==> src/rtl/jstk_spi_reader.sv <==
// jstk_spi_reader
// Polls one PmodJSTK over SPI mode 0 at a fixed rate. It presents the most
// recent 10-bit X/Y deflection and the three button bits.
//
// Ports:
//   clk     in   system clock
//   clr_n   in   asynchronous active-low reset
//   led     in   [1:0] LED command bits, latched when a transaction starts
//   miso    in   SPI data from the joystick
//   ss      out  SPI slave select, active low
//   sclk    out  SPI clock, idles low
//   mosi    out  SPI data to the joystick
//   joy_x   out  [9:0] last X reading (512 = centre after reset)
//   joy_y   out  [9:0] last Y reading (512 = centre after reset)
//   btn     out  [2:0] last button bits
//   valid   out  one-cycle pulse on the cycle the outputs update
//   busy    out  high while a transaction is in progress
module jstk_spi_reader #(
  parameter int SCLK_HALF   = 100,
  parameter int SS_SETUP    = 1500,
  parameter int BYTE_GAP    = 1000,
  parameter int POLL_PERIOD = 1666667
) (
  input  logic       clk,
  input  logic       clr_n,
  input  logic [1:0] led,
  input  logic       miso,
  output logic       ss,
  output logic       sclk,
  output logic       mosi,
  output logic [9:0] joy_x,
  output logic [9:0] joy_y,
  output logic [2:0] btn,
  output logic       valid,
  output logic       busy
);

  // One shared phase timer covers the setup, half-bit and gap intervals.
  localparam int T_A   = (SS_SETUP > BYTE_GAP) ? SS_SETUP : BYTE_GAP;
  localparam int T_MAX = (T_A > SCLK_HALF) ? T_A : SCLK_HALF;
  localparam int CNT_W = $clog2(T_MAX + 1);
  localparam int PW    = $clog2(POLL_PERIOD + 1);

  typedef enum logic [2:0] {
    S_IDLE,
    S_SETUP,
    S_SHIFT,
    S_GAP,
    S_DONE
  } state_t;

  state_t           r_state;
  state_t           w_state_next;

  logic [PW-1:0]    r_poll;
  logic             r_pending;
  logic [CNT_W-1:0] r_cnt;
  logic [2:0]       r_bit;
  logic [2:0]       r_idx;
  logic [7:0]       r_tx;
  logic [7:0]       r_rx;
  logic             r_ss;
  logic             r_sclk;
  logic             r_mosi;

  // Received bytes 0..3. Bytes 1 and 3 only contribute their two low bits.
  logic [7:0]       r_x_lo;
  logic [1:0]       r_x_hi;
  logic [7:0]       r_y_lo;
  logic [1:0]       r_y_hi;

  logic [9:0]       r_joy_x;
  logic [9:0]       r_joy_y;
  logic [2:0]       r_btn;

  logic             w_poll_wrap;
  logic             w_start;
  logic             w_half_done;
  logic             w_rise;
  logic             w_bit_start;
  logic             w_bit_end;
  logic             w_byte_end;
  logic             w_timer_clr;

  assign w_poll_wrap = (r_poll == PW'(POLL_PERIOD - 1));
  assign w_start     = (r_state == S_IDLE) && r_pending;
  assign w_half_done = (r_cnt == CNT_W'(SCLK_HALF - 1));

  // ---------------------------------------------------------------- FSM
  always_ff @(posedge clk or negedge clr_n) begin
    if (!clr_n) begin
      r_state <= S_IDLE;
    end else begin
      r_state <= w_state_next;
    end
  end

  always_comb begin
    w_state_next = r_state;
    w_rise       = 1'b0;
    w_bit_start  = 1'b0;
    w_bit_end    = 1'b0;
    w_byte_end   = 1'b0;
    case (r_state)
      S_IDLE: begin
        if (r_pending) w_state_next = S_SETUP;
      end
      S_SETUP: begin
        if (r_cnt == CNT_W'(SS_SETUP - 1)) begin
          w_state_next = S_SHIFT;
          w_bit_start  = 1'b1;
        end
      end
      S_SHIFT: begin
        if (w_half_done) begin
          if (!r_sclk) begin
            w_rise = 1'b1;
          end else begin
            w_bit_end = 1'b1;
            if (r_bit == 3'd7) begin
              w_byte_end   = 1'b1;
              w_state_next = (r_idx < 3'd4) ? S_GAP : S_DONE;
            end else begin
              w_bit_start = 1'b1;
            end
          end
        end
      end
      S_GAP: begin
        if (r_cnt == CNT_W'(BYTE_GAP - 1)) begin
          w_state_next = S_SHIFT;
          w_bit_start  = 1'b1;
        end
      end
      S_DONE: begin
        w_state_next = S_IDLE;
      end
      default: begin
        w_state_next = S_IDLE;
      end
    endcase
    // The timer restarts on every phase change, including each sclk half.
    w_timer_clr = (w_state_next != r_state) ||
                  ((r_state == S_SHIFT) && w_half_done);
  end

  // --------------------------------------------------------- poll timer
  always_ff @(posedge clk or negedge clr_n) begin
    if (!clr_n) begin
      r_poll    <= '0;
      r_pending <= 1'b0;
    end else begin
      r_poll    <= w_poll_wrap ? '0 : r_poll + 1'b1;
      // A wrap on the same cycle as the clear keeps the request.
      r_pending <= w_poll_wrap | (r_pending & ~w_start);
    end
  end

  // ----------------------------------------------------------- datapath
  always_ff @(posedge clk or negedge clr_n) begin
    if (!clr_n) begin
      r_cnt   <= '0;
      r_bit   <= '0;
      r_idx   <= '0;
      r_tx    <= '0;
      r_rx    <= '0;
      r_ss    <= 1'b1;
      r_sclk  <= 1'b0;
      r_mosi  <= 1'b0;
      r_x_lo  <= '0;
      r_x_hi  <= '0;
      r_y_lo  <= '0;
      r_y_hi  <= '0;
      r_joy_x <= 10'd512;
      r_joy_y <= 10'd512;
      r_btn   <= '0;
    end else begin
      r_cnt <= (w_timer_clr || (r_state == S_IDLE)) ? '0 : r_cnt + 1'b1;

      if (w_start) begin
        r_ss  <= 1'b0;
        r_tx  <= {6'b100000, led};
        r_bit <= '0;
        r_idx <= '0;
      end else if (r_state == S_DONE) begin
        r_ss   <= 1'b1;
        r_mosi <= 1'b0;
      end

      // After eight shifts r_tx is all zeros, which gives the zero bytes 1..4.
      if (w_bit_start) begin
        r_mosi <= r_tx[7];
        r_tx   <= {r_tx[6:0], 1'b0};
      end

      if (w_rise) begin
        r_sclk <= 1'b1;
        r_rx   <= {r_rx[6:0], miso};
      end else if (w_bit_end) begin
        r_sclk <= 1'b0;
        r_bit  <= r_bit + 3'd1;
      end

      if (w_byte_end) begin
        r_idx <= r_idx + 3'd1;
        case (r_idx)
          3'd0:    r_x_lo <= r_rx;
          3'd1:    r_x_hi <= r_rx[1:0];
          3'd2:    r_y_lo <= r_rx;
          3'd3:    r_y_hi <= r_rx[1:0];
          default: begin
            // Last byte: publish on the same edge that enters DONE.
            r_joy_x <= {r_x_hi, r_x_lo};
            r_joy_y <= {r_y_hi, r_y_lo};
            r_btn   <= r_rx[2:0];
          end
        endcase
      end
    end
  end

  assign ss    = r_ss;
  assign sclk  = r_sclk;
  assign mosi  = r_mosi;
  assign joy_x = r_joy_x;
  assign joy_y = r_joy_y;
  assign btn   = r_btn;
  assign valid = (r_state == S_DONE);
  assign busy  = (r_state != S_IDLE);

endmodule

==> config.mk <==
export PLATFORM = asap7
export DESIGN_NAME = jstk_spi_reader
export DESIGN_NICKNAME = d
export VERILOG_FILES = /design/src/rtl/jstk_spi_reader.sv
export SDC_FILE = /design/constraint.sdc
export NUM_CORES = 1
export LEC_CHECK = 0
export BUFFER_PORTS_ARGS = -buffer_cell BUFx4_ASAP7_75t_R
export CAP_MARGIN = 15
export CELL_PAD_IN_SITES_DETAIL_PLACEMENT = 0
export CELL_PAD_IN_SITES_GLOBAL_PLACEMENT = 1
export CORE_MARGIN = 1.2
export CORE_UTILIZATION = 50
export CORNER = TC
export CTS_BUF_LIST = BUFx8_ASAP7_75t_R
export CTS_CLUSTER_SIZE = 40
export DETAILED_ROUTE_END_ITERATION = 16
export HOLD_SLACK_MARGIN = 10.0
export PLACE_DENSITY = 0.79
export SLEW_MARGIN = 10
export SYNTH_ARGS = -nofsm -noshare
export SYNTH_HDL_FRONTEND = slang
export SYNTH_SLANG_ARGS = --single-unit
==> constraint.sdc <==
# times in ps, capacitances in fF
create_clock -name clk -period 795 [get_ports clk]
set_clock_uncertainty 15 [all_clocks]
set_input_delay 159 -clock clk [delete_from_list [all_inputs] [get_ports clk]]
set_output_delay 159 -clock clk [all_outputs]
set_load 0.5 [all_outputs]
# After elaboration in Yosys (flattened, before gate mapping)
# Cells that the tools add are included.
# totals
register_bits,104
input_bits,5
out_inout_bits,28
word_cells,100
# op_classes
addsub,4
n_lt_le_gt_ge,1
eq_ne,14
muxes,40
n_bitwise,4
reduce_logical,19
# op_table
op,count
2-to-1 mux 3 bit,12
2-to-1 mux 1 bit,22
adder 21 x 1 -> 21 bit (second input constant),1
equality test 21 bit (second input constant),1
2-to-1 mux 21 bit,1
2-to-1 mux 8 bit,2
equality test 3 x 2 -> 1 bit (second input constant),4
one-hot mux 3 bit (4 select lines),1
AND reduction 2 bit,6
adder 11 x 1 -> 11 bit (second input constant),1
equality test 11 x 10 -> 1 bit (second input constant),1
equality test 11 bit (second input constant),1
equality test 11 x 7 -> 1 bit (second input constant),1
2-to-1 mux 11 bit,1
nonzero test 2 bit,5
adder 3 x 1 -> 3 bit (second input constant),2
equality test 3 x 1 -> 1 bit (second input constant),2
equality test 3 bit (second input constant),2
zero test 3 bit,2
OR reduction 4 bit,1
less-than comparator 3 bit (second input constant),1
!= test 3 bit,1
one-hot mux 1 bit (3 select lines),1
nonzero test 3 bit,1
6 further kinds,9

# Depth between registers and ports, before layout
# Gate-level depths: netlist of run 1.
# depth
depth_word,10
mapped_depth,8
depth_no_buf,5

# Worst setup path after synthesis of run 1
# OpenSTA, ideal clock, no wires.
# synth_path
path_type,reg-to-reg
startpoint,register r_poll[1]
endpoint,register r_poll[17]
setup_time_ps,18.9
t_arrival_ps,317.8
required_ps,761.1
slack_ps,443.3
path_stages_with_launch,6
n_path_buf,0
period_less_slack_ps,351.7
cell_sequence,DFFASRHQNx1 > OR5x1 > OR5x1 > OR3x1 > OR3x1 > XOR2x2
# synth_between
elab_chain_cells,2
elab_cells_between_ends,3
classes_between,add/sub (1); eq/ne (1); mux (1)
# synth_rtl
item,line_no,rtl
from (decl),55,logic [PW-1:0] r_poll;
from (signal assigned),153,r_poll <= w_poll_wrap ? '0 : r_poll + 1'b1;
adder 21 x 1 -> 21 bit / equality test 21 bit (equally long branches),"153, 85",
2-to-1 mux 21 bit *,153,
# Mark *: on every way between the ends. The rest lies on a longest branch, timed or not.
# A chain may end at the register's enable or synchronous reset.

# Worst setup path after layout of run 1
# layout_path
startpoint,register r_cnt[0]
endpoint,register r_idx[2]
# layout_between
elab_chain_cells,4
elab_cells_between_ends,5
classes_between,eq/ne (1); mux (3); reduce/logical (1)
# layout_rtl
item,line_no,rtl
from (decl),57,logic [CNT_W-1:0] r_cnt;
from (signal assigned),178,r_cnt <= (w_timer_clr || (r_state == S_IDLE)) ? '0 : r_cnt + 1'b1;
equality test 11 x 7 -> 1 bit *,87,assign w_half_done = (r_cnt == CNT_W'(SCLK_HALF - 1));
2-to-1 mux 1 bit *,115,if (w_half_done) begin
2-to-1 mux 1 bit *,104,case (r_state)
2-to-1 mux 3 bit / nonzero test 2 bit (equally long branches),--,
to (signal assigned),205,r_idx <= r_idx + 3'd1;
to (decl),59,logic [2:0] r_idx;
# Marks and branches as above.

==> results of run 1 <==
## layer usage
| metal | GRT usage | up-vias |
|---|---|---|
| M1 | - | 1814 |
| M3 | 0.1520 | 169 |
| M4 | 0.01546 | 25 |
| M6 | 0 | 0 |
| M7 | 0 | - |
| M5 | 0.02410 | 0 |
| M2 | 0.1836 | 2807 |
## stage by stage
step | utilization | std cells | area (um2)
floorplan | - | 583 | 79.07
global placement | 0.5790 | 686 | 83.57
detailed placement | 0.5790 | 686 | 83.57
CTS | 0.5961 | 702 | 86.04
global route | 0.5961 | 702 | 86.04
finish | 0.5961 | 702 | 86.04
## area by class of cell
class | instances | share of cell area
tie | 104 | 0.05287
clock buffer | 9 | 0.01830
multi-input combinational | 303 | 0.3640
tap | 88 | 0.02983
timing repair buffer | 33 | 0.03898
sequential | 104 | 0.4582
inverter | 54 | 0.02745
clock inverter | 7 | 0.01034
## cells by family (layout without fill, tap and decap cells)
| family | after synthesis | in the layout | share of synthesized area |
|---|---|---|---|
| other | 1 | 104 | 0.0005866 |
| and+or+nand+nor | 178 | 178 | 0.2274 |
| AOI/OAI and AO/OA | 110 | 110 | 0.1603 |
| xor gates and xnor gates | 15 | 15 | 0.03226 |
| DFF | 104 | 104 | 0.5287 |
| buffers and inverters | 72 | 103 | 0.05065 |
## worst register-to-register path: cells and delay by family, from the launching register on
family / cells / stage delay, ps
compound gates: 1 / 55
simple gates: 4 / 336
flops: 1 / 80
## cells in the mapped netlist (all sizes together), types with 4 or more instances
cell type	count
OR3	29
AO21	14
DFFASRHQN	104
NOR2	10
XOR2	11
BUF	18
OR5	11
AND2	15
XNOR2	4
NAND2	34
OA21	43
OR4	16
AND4	17
INV	54
NOR3	4
OR2	7
OAI21	15
AND3	30
AOI21	33
## how the worst min path moves through the flow
| stage | start | slack [ps] | to |
|---|---|---|---|
| final | r_tx[4]$_DFFE_PN0P_ | 38 | r_tx[5]$_DFFE_PN0P_ |
| after floorplan | r_tx[7]$_DFFE_PN0P_ | 39 | mosi$_DFFE_PN0P_ |
| after global routing | r_tx[7]$_DFFE_PN0P_ | 40 | mosi$_DFFE_PN0P_ |
| after global placement | r_tx[7]$_DFFE_PN0P_ | 40 | mosi$_DFFE_PN0P_ |
| after detailed placement | r_tx[4]$_DFFE_PN0P_ | 42 | r_tx[5]$_DFFE_PN0P_ |
| after CTS | r_tx[4]$_DFFE_PN0P_ | 38 | r_tx[5]$_DFFE_PN0P_ |
## registers in the layout (all words and copies together) (netlist names), 3 cells and up
name,flops
r_rx,8
btn,3
r_tx,8
r_y_lo,8
r_poll,21
joy_x,10
r_idx,3
r_bit,3
r_cnt,11
joy_y,10
r_state,3
r_x_lo,8
## power breakdown
group / total (W) / internal (W) / switching (W)
sequential: 0.0000841 / 0.0000841 / 0
combinational: 0.00000725 / 0.000000567 / 0.00000664
clock: 0.000102 / 0.0000438 / 0.0000578
total: 0.000193 / 0.000128 / 0.0000644
## placed cells by master (no fill, tap or decap), drive strengths merged
cell type	count
CKINVDC	1
AND4	17
OAI21	15
XNOR2	4
OA31	1
OR3	29
NAND3	2
BUF	42
AND3	30
AOI21	33
OR5	11
AO21	14
OR2	7
AO221	2
AND2	15
NOR3	4
OR4	16
NOR2	10
OA21	43
TIEHI	104
NAND2	34
INV	60
AND5	3
XOR2	11
DFFASRHQN	104
OA211	2
==> impl_summary.log, run 1 <==
[metrics] Crit. Startpoint: r_cnt[0]$_DFF_PN0_
[metrics] cell type contributing the most total cell area after synthesis: DFFASRHQNx1
[metrics] Boundary Pins: 33
[metrics] row count: 44
[metrics] Max Fclk: 1986 MHz
[metrics] type of the tightest min-delay check: reg -> reg
[metrics] M4 wirelength from detailed routing: 78 um
[metrics] internal reg-to-reg setup slack: 292 ps
[metrics] effective utilization at floorplan: 0.5166
[metrics] instance count along the most critical hold path: 1
[metrics] full die area: 213.5 um2
[metrics] number of pins with negative max-slew slack in the final report: 0
[metrics] Routability Congestion: 0.5120
[metrics] total leakage power: 64.49 nW
[metrics] relative slew slack: 0.3289
[metrics] total inserted antenna cells: 0
[metrics] NumNets Final: 614
[metrics] sum of routed wire segments on M2: 539 um
[metrics] Setup Buffers After CTS: 0
[metrics] part of the cycle the worst path needs: 0.6332
[metrics] TNS Setup: 0 ps
[metrics] vias per inst: 6.859
[metrics] buffer levels on the longest clock path: 2
[metrics] clock-pin slew of the registers on the worst-case setup and hold paths: 20 ps
[metrics] delay contributed by the slowest stage of the critical path: 119 ps
[metrics] layout filler cell count: 766
[metrics] cell-by-cell listing of the critical path: OR2x2 -> OR5x1 -> OR5x1 -> NOR2x2 -> AO221x1
[metrics] Final setup viols: 0
[metrics] synthesis-to-layout area growth: 15.39%
[metrics] total clock buffers created by CTS: 9
[metrics] topmost layer with routed signal wires: M5
[metrics] sequential fraction of the synthesis area: 0.5287
[metrics] total standard cell area after synthesis: 74.56 um2
[metrics] post-synthesis register bit count: 104
[metrics] global-route usage over all layers: 0.07670
[metrics] CP Depth: 5
[metrics] ranking of synthesized cells by area: DFFASRHQNx1 53%, OA21x2 5.9%, AOI21x1 5.2%
[metrics] overall power: 0.0001929 W
[metrics] total area of multi-input combinational cells: 31.32 um2
[metrics] hold violation count in the final report: 0
[metrics] average detailed-routed wire length per instance: 1.839 um
[metrics] Critical Path Most Common Cell: OR5x1
[metrics] hold buffers post-CTS: 0
[metrics] drc violations: 0
[metrics] number of violations of the max-capacitance limit: 0
[metrics] RSZ-0062 raised after global routing: no
[metrics] Register-to-Register Path Depth: 5
[metrics] WP buf/inv: 0
[metrics] TritonRoute pass-1 iters: 4
[metrics] count of clock tree sinks: 104
[metrics] FF-to-FF Start: r_cnt[0]$_DFF_PN0_
[metrics] hpwl dp: 892.3 um
[metrics] total routed wirelength: 1.291 mm
[metrics] die boundary width: 14.61 um
[metrics] number of global-route vias before repair: 4492
[metrics] critical path required time: 818 ps
[metrics] wire length of the first global-routing pass: 2.143 mm
[metrics] violation count after the first detailed-routing iteration: 115
[metrics] Worst Path Max Fanout: 25
[metrics] final worst slack: 291.6 ps
[metrics] status: finished clean
[metrics] clock latency of the later-clocked register in the worst-skew pair: 57 ps
[metrics] largest net degree at the start of global routing: 83
[metrics] slowest stage cell on the critical path: OR5x1
[metrics] most instantiated flip-flop cell in the synthesis netlist: DFFASRHQNx1
[metrics] cell family with most CP delay: simple AND/OR/NAND/NOR gates
[metrics] worst-margin pin slew: 214.7 ps
[metrics] Avg Synthesized Cell Area: 0.1553 um2
[metrics] maximum level of the CTS H-tree: 3
[metrics] CTS resizes: 0
[metrics] number of routed nets with antenna violations: 0
[metrics] DR vias: 4815
[metrics] amount of wire on M3 after detailed routing: 645 um
[metrics] proportion of layout cells with a drive suffix above 1: 0.2166
[metrics] core area: 144.3 um2
[metrics] synthesis warning total: 1
[metrics] startpoint kind of the worst setup timing path: flop
[metrics] data arrival time at the worst-slack endpoint: 527 ps
[metrics] kind of end point of the critical path: flop
[metrics] CTS tree: done
[metrics] number of library cell types mapped by synthesis: 28
[metrics] CTS Root Buffer Type: BUFx8
[metrics] DP Worst Slack: 300.5 ps
[metrics] timing endpoint of the critical path: r_idx[2]$_DFFE_PN0P_
[metrics] I/O Buffers: 32
[metrics] Die Y-Extent: 14.61 um
[metrics] portion of synthesized cell area occupied by the leading cell type: 0.5287
[metrics] total overflow reported by the global router: 0
[metrics] worst setup path category: reg -> reg
[metrics] Cell Pwr Density: 2242 mW/mm2
[metrics] worst ir drop on vdd: 0.0009307 V
[metrics] gate count after technology mapping: 480
[metrics] Sequential cell area: 39.42 um2
[metrics] terminus of the critical flop-to-flop path: r_idx[2]$_DFFE_PN0P_
[metrics] minimum clock period after layout: 503.4 ps
[metrics] smallest hold slack: 38.10 ps
[metrics] Async SR Flop Fraction: 1.000
(Power assumes the default switching activity.)
==> inputs of run 2 (changes only) <==
- CORE_UTILIZATION: 50 -> 47
- PLACE_DENSITY: 0.79 -> 0.78
- clock period: 795 -> 460 ps (I/O delays scaled with it)
==> run 2 against run 1 <==
  * Final area up 0.83%
  * Sequential power up 72%
  * Worst hold slack better by 0.79 ps
  * Clock power up 71%
  * Setup slack worse by 210 ps
  * Final cell count up 1.1%
  * Routed wire length down 0.46%
  * Clock-buffer cell count unchanged
  * Critical endpoint is now joy_y[6]$_DFFE_PN0P_
==> impl_summary.log, run 2 (same netlist as run 1, synthesis figures left out) <==
[metrics] startpoint kind of the worst setup timing path: flop
[metrics] NumNets Final: 618
[metrics] drc violations: 0
[metrics] total inserted antenna cells: 0
[metrics] worst ir drop on vdd: 0.001791 V
[metrics] total overflow reported by the global router: 0
[metrics] data arrival time at the worst-slack endpoint: 399 ps
[metrics] flip-flop count of the largest register, all copies and words added: 21
[metrics] number of routed nets with antenna violations: 0
[metrics] buffer levels on the longest clock path: 2
[metrics] most frequent cells in the layout: 104 x DFFASRHQNx1, 104 x TIEHIx1, 54 x INVx1
[metrics] status: finished clean
[metrics] minimum clock period after layout: 377.4 ps
[metrics] proportion of layout cells with a drive suffix above 1: 0.2217
[metrics] hpwl dp: 918.7 um
[metrics] Setup Buffers After CTS: 0
[metrics] largest net degree at the start of global routing: 74
[metrics] number of global-route vias before repair: 4441
[metrics] CTS resizes: 0
[metrics] Critical Path Most Common Cell: OR5x1
[metrics] CTS Root Buffer Type: BUFx8
[metrics] Worst Path Max Fanout: 24
[metrics] worst-margin pin slew: 191.5 ps
[metrics] synthesis-to-layout area growth: 16.35%
[metrics] type of the tightest min-delay check: reg -> reg
[metrics] slowest stage cell on the critical path: DFFASRHQNx1
[metrics] part of the cycle the worst path needs: 0.8205
[metrics] number of violations of the max-capacitance limit: 0
[metrics] Boundary Pins: 33
[metrics] total clock buffers created by CTS: 9
[metrics] hold buffers post-CTS: 0
[metrics] row count: 46
[metrics] hold violation count in the final report: 0
[metrics] effective utilization at floorplan: 0.4792
[metrics] final worst slack: 82.59 ps
[metrics] internal reg-to-reg setup slack: 83 ps
[metrics] cell-by-cell listing of the critical path: OR2x2 -> OR5x1 -> OR5x1 -> BUFx3 -> OA21x2 -> AOI21x1
[metrics] Cell Pwr Density: 3827 mW/mm2
[metrics] wire length of the first global-routing pass: 2.166 mm
[metrics] total leakage power: 65.37 nW
[metrics] relative slew slack: 0.4014
[metrics] largest registers ranked by flip-flop count: r_poll (21), r_cnt (11)
[metrics] TritonRoute pass-1 iters: 4
[metrics] I/O Buffers: 32
[metrics] average detailed-routed wire length per instance: 1.810 um
[metrics] kind of end point of the critical path: flop
[metrics] worst setup path category: reg -> reg
[metrics] Final setup viols: 0
[metrics] most flop-heavy register: r_poll
[metrics] Routability Congestion: 0.5458
[metrics] clock latency of the later-clocked register in the worst-skew pair: 57 ps
[metrics] Max Fclk: 2650 MHz
[metrics] core area: 155.6 um2
[metrics] die boundary width: 15.00 um
[metrics] DR vias: 4876
[metrics] TNS Setup: 0 ps
[metrics] Die Y-Extent: 15.00 um
[metrics] clock-pin slew of the registers on the worst-case setup and hold paths: 21 ps
[metrics] critical path required time: 481 ps
[metrics] amount of wire on M3 after detailed routing: 672 um
[metrics] maximum level of the CTS H-tree: 3
[metrics] CTS tree: done
[metrics] delay contributed by the slowest stage of the critical path: 79 ps
[metrics] M4 wirelength from detailed routing: 89 um
[metrics] count of clock tree sinks: 104
[metrics] sum of routed wire segments on M2: 500 um
[metrics] Post-Layout Cell Count: 710
[metrics] violation count after the first detailed-routing iteration: 154
[metrics] Placed Cells: 694
[metrics] vias per inst: 6.868
[metrics] DP Worst Slack: 87.03 ps
[metrics] cell family with most CP delay: simple AND/OR/NAND/NOR gates
[metrics] WP buf/inv: 1
[metrics] total routed wirelength: 1.285 mm
[metrics] full die area: 224.9 um2
[metrics] global-route usage over all layers: 0.07300
[metrics] RSZ-0062 raised after global routing: no
[metrics] number of pins with negative max-slew slack in the final report: 0
## run 2: where the power goes
part	internal, W	switching, W
clock	0.0000754	0.0000986
combinational	0.00000113	0.0000115
sequential	0.000145	0
## run 2: worst reg2reg max path, delay by kind of cell (launching register included)
family | cells | stage delay, ps
AOI/OAI and AO/OA | 2 | 56
DFF | 1 | 79
buffers and inverters | 1 | 44
and+or+nand+nor | 3 | 162
## run 2: final cells by class
| cell class | instances | area, um2 |
|---|---|---|
| multi-input cells | 303 | 31.32 |
| inverters | 54 | 2.362 |
| flip-flops and latches | 104 | 39.42 |
| well taps | 92 | 2.683 |
| tie cells | 104 | 4.549 |
| repair buffers | 37 | 3.762 |
| clock inverters | 7 | 1.079 |
| fillers | 834 | 68.85 |
| clock buffers | 9 | 1.575 |
## run 2: final timing paths
check                                     from                   end  cells after the start
setup / recovery            r_cnt[0]$_DFF_PN0_  joy_y[6]$_DFFE_PN0P_                      6
hold / removal             r_tx[7]$_DFFE_PN0P_      mosi$_DFFE_PN0P_                      1
setup reg to reg            r_cnt[0]$_DFF_PN0_  joy_y[6]$_DFFE_PN0P_                      6
hold reg to reg            r_tx[7]$_DFFE_PN0P_      mosi$_DFFE_PN0P_                      1
max in group asynchronous                clr_n    r_bit[2]$_DFF_PN0_                      2
min in group asynchronous                clr_n  joy_x[5]$_DFFE_PN0P_                      1
## run 2: metal layers
layer,vias up,track usage,part of all wire
M1,1822,-,-
M6,0,0,0
M3,247,0.1514,0.52
M4,24,0.01932,0.069
M5,0,0.01870,0.017
M2,2783,0.1662,0.39
M7,-,0,0
## run 2: metrics by stage
stage	total power, W	util	area (um2)	hold WS, ps
after detailed placement	0.0001624	0.5405	84.10	41.49
after floorplan	0.0001560	-	79.07	39.12
after CTS	0.0003348	0.5575	86.75	38.03
final	0.0003320	0.5575	86.75	38.90
after global routing	0.0003434	0.5575	86.75	39.91
after global placement	0.0001624	0.5405	84.10	40.35
==> inputs of run 3 (changes only) <==
- CORE_UTILIZATION: 47 -> 50
- PLACE_DENSITY: 0.78 -> 0.79
- clock period: 460 -> 385 ps (I/O delays scaled with it)
==> run 3 against run 2 <==
  * First-iteration DRC count is 27% lower
  * Final area rose by 0.50%
  * Final cell count increased by 0.70%
  * Largest cell class unchanged
  * Highest routed layer unchanged
  * Critical path depth unchanged
  * Clock-buffer cell count up 2
  * Combinational power grew 25%
  * Core utilization grew 4.7 points
  * Routed wire length grew 3.3%
  * Worst hold slack lost 11 ps
  * Non-clock buffer count grew 10
  * Flip-flop and latch count unchanged
==> impl_summary.log, run 3 (same netlist as run 1, synthesis figures left out) <==
[metrics] status: finished clean
[metrics] RSZ-0062 raised after global routing: no
[metrics] total routed wirelength: 1.328 mm
[metrics] number of global-route vias before repair: 4538
[metrics] violation count after the first detailed-routing iteration: 113
[metrics] worst ir drop on vdd: 0.001769 V
[metrics] Setup Buffers After CTS: 0
[metrics] most frequent cells in the layout: 104 x DFFASRHQNx1, 104 x TIEHIx1, 54 x INVx1
[metrics] portion of total power attributed to the clock network: 0.527
[metrics] cell family with most CP delay: simple AND/OR/NAND/NOR gates
[metrics] Max Fclk: 2738 MHz
[metrics] drc violations: 0
[metrics] proportion of layout cells with a drive suffix above 1: 0.2329
[metrics] critical path required time: 408 ps
[metrics] part of the cycle the worst path needs: 0.9487
[metrics] final worst slack: 19.75 ps
[metrics] die boundary width: 14.61 um
[metrics] Post-Layout Cell Count: 715
[metrics] flip-flop count of the largest register, all copies and words added: 21
[metrics] DP Worst Slack: 23.23 ps
[metrics] buffer levels on the longest clock path: 2
[metrics] count of clock tree sinks: 104
[metrics] TritonRoute pass-1 iters: 3
[metrics] Critical Path Most Common Cell: OR5x1
[metrics] TNS Setup: 0 ps
[metrics] Routability Congestion: 0.5487
[metrics] delay contributed by the slowest stage of the critical path: 74 ps
[metrics] Reg power frac: 0.434
[metrics] number of pins with negative max-slew slack in the final report: 0
[metrics] cell-by-cell listing of the critical path: NAND2x1 -> OR5x1 -> OR5x1 -> BUFx3 -> OA21x2 -> AOI21x1
[metrics] vias per inst: 6.912
[metrics] M4 wirelength from detailed routing: 92 um
[metrics] average detailed-routed wire length per instance: 1.857 um
[metrics] core area: 144.3 um2
[metrics] wire length of the first global-routing pass: 2.193 mm
[metrics] sum of routed wire segments on M2: 519 um
[metrics] total inserted antenna cells: 0
[metrics] number of violations of the max-capacitance limit: 0
[metrics] hold violation count in the final report: 0
[metrics] type of the tightest min-delay check: in -> async
[metrics] Cell Pwr Density: 4599 mW/mm2
[metrics] DR vias: 4942
[metrics] full die area: 213.5 um2
[metrics] NumNets Final: 628
[metrics] combinational cell fraction of total power: 0.039
[metrics] worst-margin pin slew: 179.9 ps
[metrics] net switching fraction of the power: 0.3070
[metrics] effective utilization at floorplan: 0.5166
[metrics] synthesis-to-layout area growth: 16.93%
[metrics] hold buffers post-CTS: 0
[metrics] kind of end point of the critical path: flop
[metrics] total leakage power: 67.55 nW
[metrics] minimum clock period after layout: 365.3 ps
[metrics] Boundary Pins: 33
[metrics] worst setup path category: reg -> reg
[metrics] row count: 44
[metrics] clock-pin slew of the registers on the worst-case setup and hold paths: 20 ps
[metrics] final design area excluding fillers: 87.19 um2
[metrics] CTS Root Buffer Type: BUFx8
[metrics] total clock buffers created by CTS: 9
[metrics] slowest stage cell on the critical path: DFFASRHQNx1
[metrics] internal power: 0.0002779 W
[metrics] Die Y-Extent: 14.61 um
[metrics] WP buf/inv: 1
[metrics] CTS resizes: 0
[metrics] I/O Buffers: 32
[metrics] amount of wire on M3 after detailed routing: 688 um
[metrics] data arrival time at the worst-slack endpoint: 388 ps
[metrics] hpwl dp: 949.5 um
[metrics] total overflow reported by the global router: 0
[metrics] relative slew slack: 0.4378
[metrics] clock latency of the later-clocked register in the worst-skew pair: 57 ps
[metrics] startpoint kind of the worst setup timing path: flop
[metrics] Switch Pwr: 0.0001231 W
[metrics] Worst Path Max Fanout: 23
[metrics] Final setup viols: 0
[metrics] post-placement cell area: 84.91 um2
[metrics] CTS tree: done
[metrics] Placed Cells: 700
[metrics] number of routed nets with antenna violations: 0
[metrics] global-route usage over all layers: 0.07921
[metrics] maximum level of the CTS H-tree: 3
[metrics] most flop-heavy register: r_poll
[metrics] largest registers ranked by flip-flop count: r_poll (21), r_cnt (11)
[metrics] largest net degree at the start of global routing: 66
-- run 3: path summary, 6_finish.rpt --
path | to | cells after the start | slack [ps] | from
setup / recovery | joy_y[2]$_DFFE_PN0P_ | 6 | 20 | r_cnt[2]$_DFF_PN0_
min in group clk | r_rx[0]$_DFFE_PN0P_ | 2 | 37 | miso
hold / removal | joy_y[7]$_DFFE_PN0P_ | 1 | 28 | clr_n
setup reg to reg | joy_y[2]$_DFFE_PN0P_ | 6 | 20 | r_cnt[2]$_DFF_PN0_
hold reg to reg | r_tx[3]$_DFFE_PN0P_ | 1 | 40 | r_tx[2]$_DFFE_PN0P_
max in group asynchronous | r_cnt[1]$_DFF_PN0_ | 2 | 212 | clr_n
-- run 3: routing by layer --
metal,vias to the layer above,GRT usage,part of all wire
M1,1841,-,-
M2,2844,0.1817,0.39
M3,228,0.1619,0.52
M4,29,0.01732,0.069
M5,0,0.02565,0.020
M6,0,0,0
M7,-,0,0
-- run 3: cell type report --
| class | instances | area (um2) |
|---|---|---|
| inverters | 54 | 2.362 |
| well taps | 88 | 2.566 |
| fillers | 772 | 57.15 |
| flip-flops and latches | 104 | 39.42 |
| tie cells | 104 | 4.549 |
| clock inverters | 4 | 0.3499 |
| multi-input cells | 303 | 31.32 |
| clock buffers | 11 | 1.925 |
| repair buffers | 47 | 4.695 |
-- run 3: power groups by stage --
stage	clock, W	sequential (W)	combinational [W]
6_report	0.000211	0.000174	0.0000157
3_5_place_dp	0	0.000179	0.0000154
2_1_floorplan	0	0.000179	0.00000712
5_1_grt	0.000223	0.000174	0.0000172
3_3_place_gp	0	0.000179	0.0000152
4_1_cts	0.000214	0.000174	0.0000154
-- run 3: worst reg2reg max path: stages, from the launching register on --
cell         delay [ps]
DFFASRHQNx1          74
NAND2x1              23
OR5x1                65
OR5x1                65
BUFx3                44
OA21x2               48
AOI21x1              12
-- run 3: stage by stage --
stage,total power [W],utilization,hold slack [ps]
floorplan,0.0001863,-,35.33
global placement,0.0001944,0.5883,40.52
detailed placement,0.0001946,0.5883,41.76
CTS,0.0004039,0.6040,34.13
global route,0.0004138,0.6040,33.75
finish,0.0004010,0.6040,28.05
